## src/rtl/red_seq_ctrl.sv

```systemverilog
// red_seq_ctrl: multi-cycle sequencer for the RED nibble-reduction operation.
// Captures two 16-bit operands, sums their eight nibbles LANES pairs per cycle
// through a narrow adder slice, and returns a 16-bit result with a done pulse.
// Build option: define RED_ZEXT_EN to zero-extend the 7-bit sum instead of
// sign-extending it from bit 6.
module red_seq_ctrl #(
    parameter int LANES = 1
) (
    input  logic        clk,
    input  logic        rst,
    input  logic        start,
    input  logic [15:0] SrcData1,
    input  logic [15:0] SrcData2,
    output logic        ready,
    output logic        busy,
    output logic        done,
    output logic [15:0] DesData
);

    // Number of ACC cycles needed to consume all four nibble pairs
    localparam int STEPS = (LANES > 0) ? (4 / LANES) : 1;
    // Operand shift per ACC cycle, in bits
    localparam int SHIFT = 4 * LANES;

    generate
        if (LANES != 1 && LANES != 2 && LANES != 4) begin : g_bad_lanes
            $error("red_seq_ctrl: LANES must be 1, 2 or 4");
        end
    endgenerate

    typedef enum logic [1:0] {
        S_IDLE = 2'd0,
        S_ACC  = 2'd1,
        S_DONE = 2'd2
    } state_e;

    state_e      state_q, state_d;
    logic [15:0] opa_q, opb_q;
    logic [6:0]  acc_q;
    logic [6:0]  acc_d;
    logic [6:0]  lane_sum;
    logic [1:0]  cnt_q;
    logic [15:0] des_q;
    logic [15:0] des_d;
    logic        accept;
    logic        last_step;

    // A request is taken only while the sequencer can accept (IDLE or DONE)
    assign accept    = start && ((state_q == S_IDLE) || (state_q == S_DONE));
    assign last_step = (cnt_q == 2'(STEPS - 1));
    assign DesData   = des_q;

    // State register
    always_ff @(posedge clk or posedge rst) begin
        if (rst) begin
            state_q <= S_IDLE;
        end else begin
            state_q <= state_d;
        end
    end

    // Next-state logic: IDLE -> ACC on start, ACC -> DONE after STEPS cycles,
    // DONE -> ACC on a back-to-back start, else back to IDLE
    always_comb begin
        state_d = state_q;
        case (state_q)
            S_IDLE: begin
                if (start) begin
                    state_d = S_ACC;
                end
            end
            S_ACC: begin
                if (last_step) begin
                    state_d = S_DONE;
                end
            end
            S_DONE: begin
                state_d = start ? S_ACC : S_IDLE;
            end
            default: begin
                state_d = S_IDLE;
            end
        endcase
    end

    // Output decode: handshake outputs depend on state only
    always_comb begin
        ready = 1'b0;
        busy  = 1'b0;
        done  = 1'b0;
        case (state_q)
            S_IDLE: begin
                ready = 1'b1;
            end
            S_ACC: begin
                busy = 1'b1;
            end
            S_DONE: begin
                ready = 1'b1;
                done  = 1'b1;
            end
            default: begin
                ready = 1'b0;
            end
        endcase
    end

    // Adder slice: sum of the lowest LANES unconsumed nibble pairs
    always_comb begin
        lane_sum = '0;
        for (int unsigned j = 0; j < LANES; j++) begin
            lane_sum = lane_sum + 7'(opa_q[4*j +: 4]) + 7'(opb_q[4*j +: 4]);
        end
        acc_d = acc_q + lane_sum;
    end

    // Result formatting of the final accumulator value
    always_comb begin
`ifdef RED_ZEXT_EN
        des_d = {9'b0, acc_d};
`else
        des_d = {{9{acc_d[6]}}, acc_d};
`endif
    end

    // Datapath: operand capture, shifting, accumulation and result register.
    // The result is written on the last ACC edge so it is valid in DONE.
    always_ff @(posedge clk or posedge rst) begin
        if (rst) begin
            opa_q <= '0;
            opb_q <= '0;
            acc_q <= '0;
            cnt_q <= '0;
            des_q <= '0;
        end else if (accept) begin
            opa_q <= SrcData1;
            opb_q <= SrcData2;
            acc_q <= '0;
            cnt_q <= '0;
        end else if (state_q == S_ACC) begin
            opa_q <= opa_q >> SHIFT;
            opb_q <= opb_q >> SHIFT;
            acc_q <= acc_d;
            cnt_q <= cnt_q + 2'd1;
            if (last_step) begin
                des_q <= des_d;
            end
        end
    end

    // Handshake sanity: never ready and busy together; done only when ready
    a_ready_busy_excl : assert property (@(posedge clk) disable iff (rst) !(ready && busy));
    a_done_ready      : assert property (@(posedge clk) disable iff (rst) done |-> ready);

endmodule

```

## config.mk

```make
export PLATFORM = ihp-sg13g2
export DESIGN_NAME = red_seq_ctrl
export DESIGN_NICKNAME = d
export VERILOG_FILES = /design/src/rtl/red_seq_ctrl.sv
export SDC_FILE = /design/constraint.sdc
export NUM_CORES = 1
export LEC_CHECK = 0
export ABC_CLOCK_PERIOD_IN_PS = 1400
export BUFFER_PORTS_ARGS = -buffer_cell sg13g2_buf_2
export CAP_MARGIN = 20
export CORE_AREA = 24 24 122 125
export DETAILED_ROUTE_END_ITERATION = 8
export DIE_AREA = 0 0 146 149
export MAX_ROUTING_LAYER = Metal4
export PLACE_DENSITY = 0.82
export SYNTH_ARGS = -nofsm -noshare
export SYNTH_HDL_FRONTEND = slang
export SYNTH_SLANG_ARGS = --single-unit
```

## constraint.sdc

```tcl
create_clock -name clk -period 1.4 [get_ports clk]
set_input_delay 0.14 -clock clk [delete_from_list [all_inputs] [get_ports clk]]
set_output_delay 0.14 -clock clk [all_outputs]
set_load 0.05 [all_outputs]
```

==> flow_metrics.py, run 1 <==
metrics = {
    "status": {
        "status": "finished clean",
    },
    "routing": {
        "avgViaCountPerCell": 6.04,
        "wl_per_cell_um": 24.6,
        "wirelength_um": 9350,
        "drt-initial-drc-count": 159,
        "dr_total_vias": 2294,
        "drcViolationCount": 0,
        "dr.pass1.iters": 4,
        "drtAntennaViolNets": 0,
    },
    "timing": {
        "timing.fmax_ghz": 0.731,
        "fin_ws_ns": 0.0324,
        "slew_violations": 0,
        "drv_fanout": 0,
        "slew_headroom": 0.903,
        "fin_setup_tns_ns": 0,
        "tightestPinTransition_ns": 0.243,
        "finalSetupViolCount": 0,
        "finClkSkew_ns": 0.00718,
        "min_period_over_period": 0.977,
        "fin_hold_ws_ns": 0.0760,
        "min_period_ns": 1.37,
        "rsz0062_at_grt": "yes",
        "hold_violations": 0,
    },
    "placed_design": {
        "port_buffers": 53,
        "place_ws_ns": -0.00111,
        "routabilityCongestion": 0.681,
        "dpl.hpwl_um": 7140,
    },
    "synth": {
        "synth_area_leaders": "dfrbpq_1 (52%), nand2_1 (11%), a22oi_1 (8.5%), o21ai_1 (4.4%), buf_1 (3.2%)",
        "yosysWarnings": 1,
        "syn-num-nets": 331,
        "synth-seq-area-share": 0.521,
        "synth.largest_area_cell": "dfrbpq_1",
        "synth.avg_cell_area_sq_um": 15.9,
        "ys_ff_latch": 50,
        "yosysUniqueCellTypes": 28,
        "synthCells": 296,
        "yosysTopAreaCellShare": 0.521,
        "syn_area_sq_mm": 0.00470,
    },
    "cts": {
        "numCtsBuffers": 9,
        "htreeDepth": 3,
        "clockBufferDepth": 2,
        "cts_tree": "done",
        "clk_latency_ns": 0.24,
        "cts_sinks": 50,
        "ctsHoldBuffers": 0,
        "clk_pin_slew_worst_paths_ns": 0.05,
        "root_buffer": "buf_4",
    },
    "critical_path": {
        "arrival_ns": 1.48,
        "cp_data_required_time_ns": 1.52,
        "slowest_delay_ns": 0.22,
        "critPathMaxFanout": 4,
        "crit_type": "register to register",
        "start_kind": "register",
        "slowest_stage": "nor4_2",
        "critPathCaptureType": "register",
        "path_cells": "xor2_1 > xor2_1 > buf_1 > o21ai_1 > o21ai_1 > nor4_2 > or4_1 > nand3_1",
    },
    "die": {
        "core-area_sq_mm": 0.00962,
        "rows": 26,
        "die_x_um": 146,
        "die_h_um": 149,
        "start_util": 0.489,
        "n_tap_cell": 0,
        "dieArea_sq_mm": 0.0218,
        "ioPinCount": 54,
    },
    "power_and_ir_drop": {
        "p_leak_nw": 287,
        "cellPowerDensity_mw_per_mm2": 1220,
        "vdd_drop_max_mv": 8.54,
        "power.total_mw": 6.70,
    },
    "layout": {
        "drive_gt1_frac": 0.226,
        "layout.nets": 411,
        "diodes": 0,
        "fin_util": 0.572,
        "area_delta_synth_final_pct": 17.1,
    },
    "grt": {
        "track_usage": 0.0814,
        "grt_pass1_vias": 2358,
        "grt_pass1_wl_um": 14400,
        "grt_overflow_total": 0,
        "antenna_found_initial": 0,
        "grt_max_degree": 9,
    },
    "worst_hold_path": {
        "hold_path.class": "input pin to register",
    },
    "run": {
        "maxCapViolations": 0,
    },
}
## worst max-delay path: cells and delay by family, from the launching register on
family          cells  cell delay, ns
simple gates        3            0.42
xor+xnor            2            0.30
flops               1            0.20
compound gates      2            0.19
buf+inv             1            0.14
## cells in the mapped netlist (all sizes together)
master / instances
o21ai: 23
or3: 1
or2: 3
mux2: 1
buf: 26
a221oi: 3
inv: 16
a22oi: 37
nor3: 6
nand2b: 3
and4: 1
a21oi: 4
nand3b: 2
xnor2: 8
nor2: 10
nand3: 5
dfrbpq: 50
and2: 3
or4: 2
nor4: 1
nand2: 71
a21o: 11
nor2b: 2
xor2: 7
## cells in the final DEF (no fill, tap or decap), types with 3 or more instances in the layout
cell	count
dfrbpq_1	43
o21ai_1	23
nand2b_1	3
or2_1	3
nor2_1	10
buf_4	12
nor3_1	6
and2_1	3
dfrbpq_2	7
inv_1	21
xnor2_1	8
a22oi_1	37
buf_1	29
a21o_1	11
buf_2	63
a221oi_1	3
xor2_1	7
nand3_1	5
nand2_1	71
## state kept, by name (all words and copies together) (netlist names)
| name | flops |
|---|---|
| cnt_q | 2 |
| opb_q | 16 |
| opa_q | 16 |
| acc_q | 7 |
| state_q | 2 |
| DesData | 7 |
## where the power goes
group	internal [mW]	switching, mW
Combinational	1.14	1.83
Sequential	2.84	0.302
Clock	0.250	0.324
Total	4.23	2.46
## layer usage
metal | vias up | wire (um) | track usage
Metal1 | 1209 | - | -
Metal2 | 1015 | 4760 | 0.146
Metal3 | 70 | 4190 | 0.0924
Metal4 | 0 | 399 | 0.00172
Metal5 | - | 0 | -
## kinds of logic after synthesis
family	Yosys count	share of synthesized area
buffers and inverters	42	0.0644
muxes	1	0.00386
AOI/OAI and AO/OA	78	0.178
and+or+nand+nor	110	0.187
xor gates and xnor gates	15	0.0463
DFF	50	0.521
## cell type report
cell class	count	area (sq um)
Clock buffer	9	131
Clock inverter	6	32.7
Fill cell	523	4120
Inverter	16	88.9
Multi-Input combinational cell	204	1970
Sequential cell	50	2460
Timing Repair Buffer	95	826
## final timing paths
kind	from	end	slack [ns]	depth (start not counted)
max	opa_q[3]	DesData[4]	0.03	8
min	SrcData1[12]	opa_q[12]	0.08	3
max reg2reg	opa_q[3]	DesData[4]	0.03	8
min reg2reg	DesData[1]	DesData[1]	0.29	2
max in group asynchronous	rst	DesData[2]	0.78	4
min in group asynchronous	rst	opb_q[14]	0.19	2
## repair_timing
action / in CTS / in global routing
endpoints found under the setup margin: 1 / 9
pin swaps: 2 / 7
setup buffers: 1 / 5
resized for setup: 2 / 8
endpoints found under the hold margin: 0 / 0
## per-stage QoR
step | area, sq um | cells
floorplan | 4720 | 296
detailed placement | 5280 | 359
global placement | 5280 | 359
global route | 5510 | 380
finish | 5510 | 380
CTS | 5460 | 375
No activity file was read; power rests on OpenSTA's default activity.
==> run 2: changes to the inputs <==
RECOVER_POWER = 100   (was default)
==> run 2 against run 1 <==
Worst hold slack better by 0.0015 ns. Global-route usage stayed put. Routed wire length down 0.52%. Die area unchanged. Largest power group unchanged.
==> flow_metrics.py, run 2 (synthesized netlist as in run 1, its figures left out) <==
metrics = {
    "cts": {
        "clk_latency_ns": 0.24,
        "cts_sinks": 50,
        "clockBufferDepth": 2,
        "htreeDepth": 3,
        "clk_pin_slew_worst_paths_ns": 0.05,
        "numCtsBuffers": 9,
        "cts_tree": "done",
        "ctsHoldBuffers": 0,
        "root_buffer": "buf_4",
    },
    "die": {
        "ioPinCount": 54,
        "start_util": 0.489,
        "n_tap_cell": 0,
        "die_h_um": 149,
        "die_x_um": 146,
        "dieArea_sq_mm": 0.0218,
        "rows": 26,
        "core-area_sq_mm": 0.00962,
    },
    "timing": {
        "drv_fanout": 0,
        "slew_violations": 0,
        "rsz0062_at_grt": "yes",
        "finClkSkew_ns": 0.00678,
        "min_period_ns": 1.37,
        "timing.fmax_ghz": 0.731,
        "finalSetupViolCount": 0,
        "tightestPinTransition_ns": 0.231,
        "fin_hold_ws_ns": 0.0776,
        "min_period_over_period": 0.977,
        "hold_violations": 0,
        "slew_headroom": 0.908,
        "fin_ws_ns": 0.0321,
    },
    "layout": {
        "design_area_sq_mm": 0.00544,
        "final_common_cell": "nand2_1",
        "layout.nets": 411,
        "top_regs": "opa_q x16, opb_q x16",
        "diodes": 0,
        "area_delta_synth_final_pct": 15.6,
        "seq_area_sq_mm": 0.00246,
        "final_cell_mix": "nand2_1 (71), buf_1 (57), dfrbpq_1 (43)",
        "drive_gt1_frac": 0.150,
        "multiInputGateArea_sq_mm": 0.00197,
        "nFillCells": 546,
    },
    "worst_hold_path": {
        "hold_start": "SrcData1[12]",
        "holdPathStages": 3,
        "min_delay_worst_endpoint": "opa_q[12]",
        "hold_path.class": "input pin to register",
    },
    "routing": {
        "drtAntennaViolNets": 0,
        "wl_per_cell_um": 24.5,
        "dr_total_vias": 2292,
        "wirelength_um": 9310,
        "drt-initial-drc-count": 163,
        "wl_metal3_um": 4130,
        "avgViaCountPerCell": 6.03,
        "wl_metal4_um": 464,
        "dr.pass1.iters": 4,
        "wl_metal2_um": 4710,
        "drcViolationCount": 0,
    },
    "grt": {
        "grt_max_degree": 9,
        "grt_pass1_vias": 2358,
        "grt_overflow_total": 0,
        "track_usage": 0.0814,
        "grt_pass1_wl_um": 14400,
        "antenna_found_initial": 0,
    },
    "critical_path": {
        "rr_worst_depth": 8,
        "reg2reg_to": "acc_q[4]",
        "crit_family": "simple AND/OR/NAND/NOR gates",
        "path_cells": "xor2_1 > xor2_1 > buf_1 > o21ai_1 > o21ai_1 > nor4_2 > or3_1 > a22oi_1",
        "slowest_stage": "nor4_2",
        "start_kind": "register",
        "slowest_delay_ns": 0.21,
        "ff2ff_setup_slack_ns": 0.03,
        "arrival_ns": 1.49,
        "worstReg2RegStart": "opa_q[3]",
        "critPathCaptureType": "register",
        "path_buf_inv": 1,
        "crit_type": "register to register",
        "cp_data_required_time_ns": 1.52,
        "critPathMaxFanout": 4,
        "startpoint": "opa_q[3]",
    },
    "placed_design": {
        "routabilityCongestion": 0.681,
        "port_buffers": 53,
        "place_ws_ns": -0.00111,
        "placed_area_sq_mm": 0.00528,
        "dpl.hpwl_um": 7140,
    },
    "run": {
        "maxCapViolations": 0,
    },
    "power_and_ir_drop": {
        "p_leak_nw": 286,
        "vdd_drop_max_mv": 8.44,
        "cellPowerDensity_mw_per_mm2": 1210,
    },
    "status": {
        "status": "finished clean",
    },
}
run 2: worst max path at each step:
stage	endpoint	slack, ns	cells past startpoint
6_report	acc_q[4]	0.03	8
5_1_grt	acc_q[6]	-0.04	7
4_1_cts	acc_q[6]	0.0001	7
3_5_place_dp	acc_q[6]	-0.001	7
3_3_place_gp	acc_q[6]	0.07	7
2_1_floorplan	acc_q[6]	-0.02	7
run 2: cell type report:
| class | count | share of cell area |
|---|---|---|
| inverter | 16 | 0.0160 |
| multi-input combinational | 204 | 0.362 |
| clock buffer | 9 | 0.0240 |
| sequential | 50 | 0.453 |
| clock inverter | 6 | 0.00600 |
| timing repair buffer | 95 | 0.139 |
run 2: metrics by stage:
step | cells | utilization | TNS [ns] | total power [mW]
finish | 380 | 0.565 | 0 | 6.59
global route | 380 | 0.565 | -0.247 | 7.03
CTS | 375 | 0.567 | 0 | 6.63
detailed placement | 359 | 0.549 | -0.00111 | 6.03
global placement | 359 | 0.549 | 0 | 5.91
floorplan | 296 | - | -0.0218 | 5.27
run 2: where the power goes:
part           total [mW]  internal [mW]  switching (mW)
registers            3.14           2.84           0.299
clock network       0.573          0.250           0.323
logic                2.88           1.05            1.82
run 2: worst min-delay path: stages:
cell     delay (ns)
buf_2          0.06
nand2_1        0.03
a21oi_1        0.05
run 2: timing repair:
action	4_1_cts	5_1_grt
setup buffers	1	5
endpoints found under the setup margin	1	9
gates resized for setup	2	8
pin swaps	2	7
hold endpoints to repair	0	0
run 2: routing by layer:
| layer | share of wire | GRT usage | up-vias |
|---|---|---|---|
| Metal5 | 0 | - | - |
| Metal4 | 0.050 | 0.00172 | 0 |
| Metal3 | 0.44 | 0.0924 | 72 |
| Metal2 | 0.51 | 0.146 | 1009 |
| Metal1 | - | - | 1211 |
==> run 3: changes to the inputs <==
PLACE_DENSITY = 0.78   (was 0.82)
==> run 3 against run 2 <==
The flow now finishes with violations (setup timing). Register-to-register slack got worse by 0.05 ns. Die area did not move. Sequential share of layout area fell by 0.76 points. Critical path type unchanged. Largest power group unchanged.
==> flow_metrics.py, run 3 (synthesized netlist as in run 1, its figures left out) <==
metrics = {
    "routing": {
        "dr.pass1.iters": 4,
        "wirelength_um": 9300,
        "drt-initial-drc-count": 148,
        "avgViaCountPerCell": 6.02,
        "wl_per_cell_um": 24.0,
        "drtAntennaViolNets": 0,
        "drcViolationCount": 0,
        "dr_total_vias": 2335,
    },
    "timing": {
        "finClkSkew_ns": 0.00505,
        "finalSetupViolCount": 2,
        "fin_hold_ws_ns": 0.0739,
        "timing.fmax_ghz": 0.707,
        "drv_fanout": 0,
        "tightestPinTransition_ns": 0.231,
        "fin_ws_ns": -0.0150,
        "hold_violations": 0,
        "slew_violations": 0,
        "slew_headroom": 0.908,
        "rsz0062_at_grt": "yes",
        "min_period_ns": 1.41,
        "min_period_over_period": 1.01,
    },
    "die": {
        "rows": 26,
        "core-area_sq_mm": 0.00962,
        "n_tap_cell": 0,
        "die_x_um": 146,
        "die_h_um": 149,
        "ioPinCount": 54,
        "start_util": 0.489,
        "dieArea_sq_mm": 0.0218,
    },
    "grt": {
        "grt_pass1_vias": 2381,
        "grt_max_degree": 9,
        "antenna_found_initial": 0,
        "grt_overflow_total": 0,
        "grt_pass1_wl_um": 14700,
        "track_usage": 0.0841,
    },
    "cts": {
        "clk_pin_slew_worst_paths_ns": 0.05,
        "clk_latency_ns": 0.23,
        "clockBufferDepth": 2,
        "cts_sinks": 50,
        "numCtsBuffers": 9,
        "root_buffer": "buf_4",
        "htreeDepth": 3,
        "ctsHoldBuffers": 0,
        "cts_tree": "done",
    },
    "critical_path": {
        "reg2reg_to": "acc_q[6]",
        "start_kind": "register",
        "cp_data_required_time_ns": 1.52,
        "critPathMaxFanout": 6,
        "path_cells": "a21o_1 > a22oi_1 > nand3b_1 > a221oi_1 > o21ai_1 > a21o_1 > a21o_1",
        "slowest_delay_ns": 0.22,
        "critPathCaptureType": "register",
        "cp_common_cell": "a21o_1",
        "worstReg2RegStart": "opb_q[0]",
        "startpoint": "opb_q[0]",
        "path_buf_inv": 0,
        "ff2ff_setup_slack_ns": -0.01,
        "rr_worst_depth": 7,
        "slowest_stage": "dfrbpq_2",
        "crit_type": "register to register",
        "crit_end": "acc_q[6]",
        "crit_family": "compound AO/OA/AOI/OAI gates",
        "path_depth": 7,
        "arrival_ns": 1.54,
    },
    "layout": {
        "diodes": 0,
        "final_common_cell": "nand2_1",
        "final_cell_mix": "nand2_1 (70), buf_1 (64), dfrbpq_1 (45)",
        "seq_area_sq_mm": 0.00246,
        "layout.nets": 419,
        "multiInputGateArea_sq_mm": 0.00200,
        "nFillCells": 571,
        "top_regs": "opa_q x16, opb_q x16",
        "area_delta_synth_final_pct": 17.4,
        "drive_gt1_frac": 0.160,
    },
    "power_and_ir_drop": {
        "power.total_mw": 6.62,
        "vdd_drop_max_mv": 9.27,
        "p_leak_nw": 275,
        "cellPowerDensity_mw_per_mm2": 1200,
    },
    "run": {
        "maxCapViolations": 0,
    },
    "placed_design": {
        "routabilityCongestion": 0.667,
        "port_buffers": 53,
        "dpl.hpwl_um": 7090,
    },
    "status": {
        "status": "finished, violations left",
        "violations": "setup timing",
    },
    "worst_hold_path": {
        "hold_path.class": "input pin to register",
        "holdPathStages": 3,
    },
}
==> run 3: changes by cell type in the layout (fill, tap and decap cells not counted), sizes merged <==
cell / before / now
buf: 104 / 112
==> run 3: tightest hold or removal path, stage by stage <==
cell     delay (ns)
buf_2          0.06
nand2_1        0.03
a21oi_1        0.04
==> run 3: area by class of cell <==
cell class                      count  share of cell area
Sequential cell                    50               0.445
Multi-Input combinational cell    204               0.361
Timing Repair Buffer              103               0.148
Clock buffer                        9              0.0236
Inverter                           16              0.0161
Clock inverter                      6             0.00591
==> run 3: per-stage QoR <==
step / area [sq um] / setup slack [ns] / TNS [ns] / instances / util
4_1_cts: 5480 / 0.0187 / 0 / 380 / 0.570
2_1_floorplan: 4720 / -0.0218 / -0.0218 / 296 / -
3_3_place_gp: 5290 / 0.0545 / 0 / 363 / 0.550
3_5_place_dp: 5290 / -0.00811 / -0.00811 / 363 / 0.550
5_1_grt: 5520 / -0.115 / -0.404 / 388 / 0.574
6_report: 5520 / -0.0150 / -0.0177 / 388 / 0.574
==> run 3: per-layer routing <==
metal / track usage / vias up / routed length (um) / share of wire
Metal3: 0.0964 / 61 / 4320 / 0.46
Metal5: - / - / 0 / 0
Metal1: - / 1226 / - / -
Metal4: 0 / 0 / 373 / 0.040
Metal2: 0.152 / 1048 / 4600 / 0.49
==> run 3: where the power goes <==
group	switching (mW)	total (mW)	internal [mW]
clock network	0.324	0.574	0.250
logic	1.84	2.93	1.09
registers	0.285	3.12	2.84
==> run 3: worst min-delay path by stage <==
stage | start | end | slack [ns]
finish | SrcData1[12] | opa_q[12] | 0.07
global route | SrcData1[12] | opa_q[12] | 0.04
CTS | SrcData1[12] | opa_q[12] | 0.06
detailed placement | DesData[1] | DesData[1] | 0.28
global placement | DesData[5] | DesData[5] | 0.27
floorplan | SrcData1[12] | opa_q[12] | 0.25
==> run 3: timing repair <==
item | in CTS | in global routing
endpoints found under the setup margin | 2 | 8
pin swaps | 4 | 11
setup buffers | 2 | 8
resized for setup | 4 | 9
gates cloned | 0 | 0
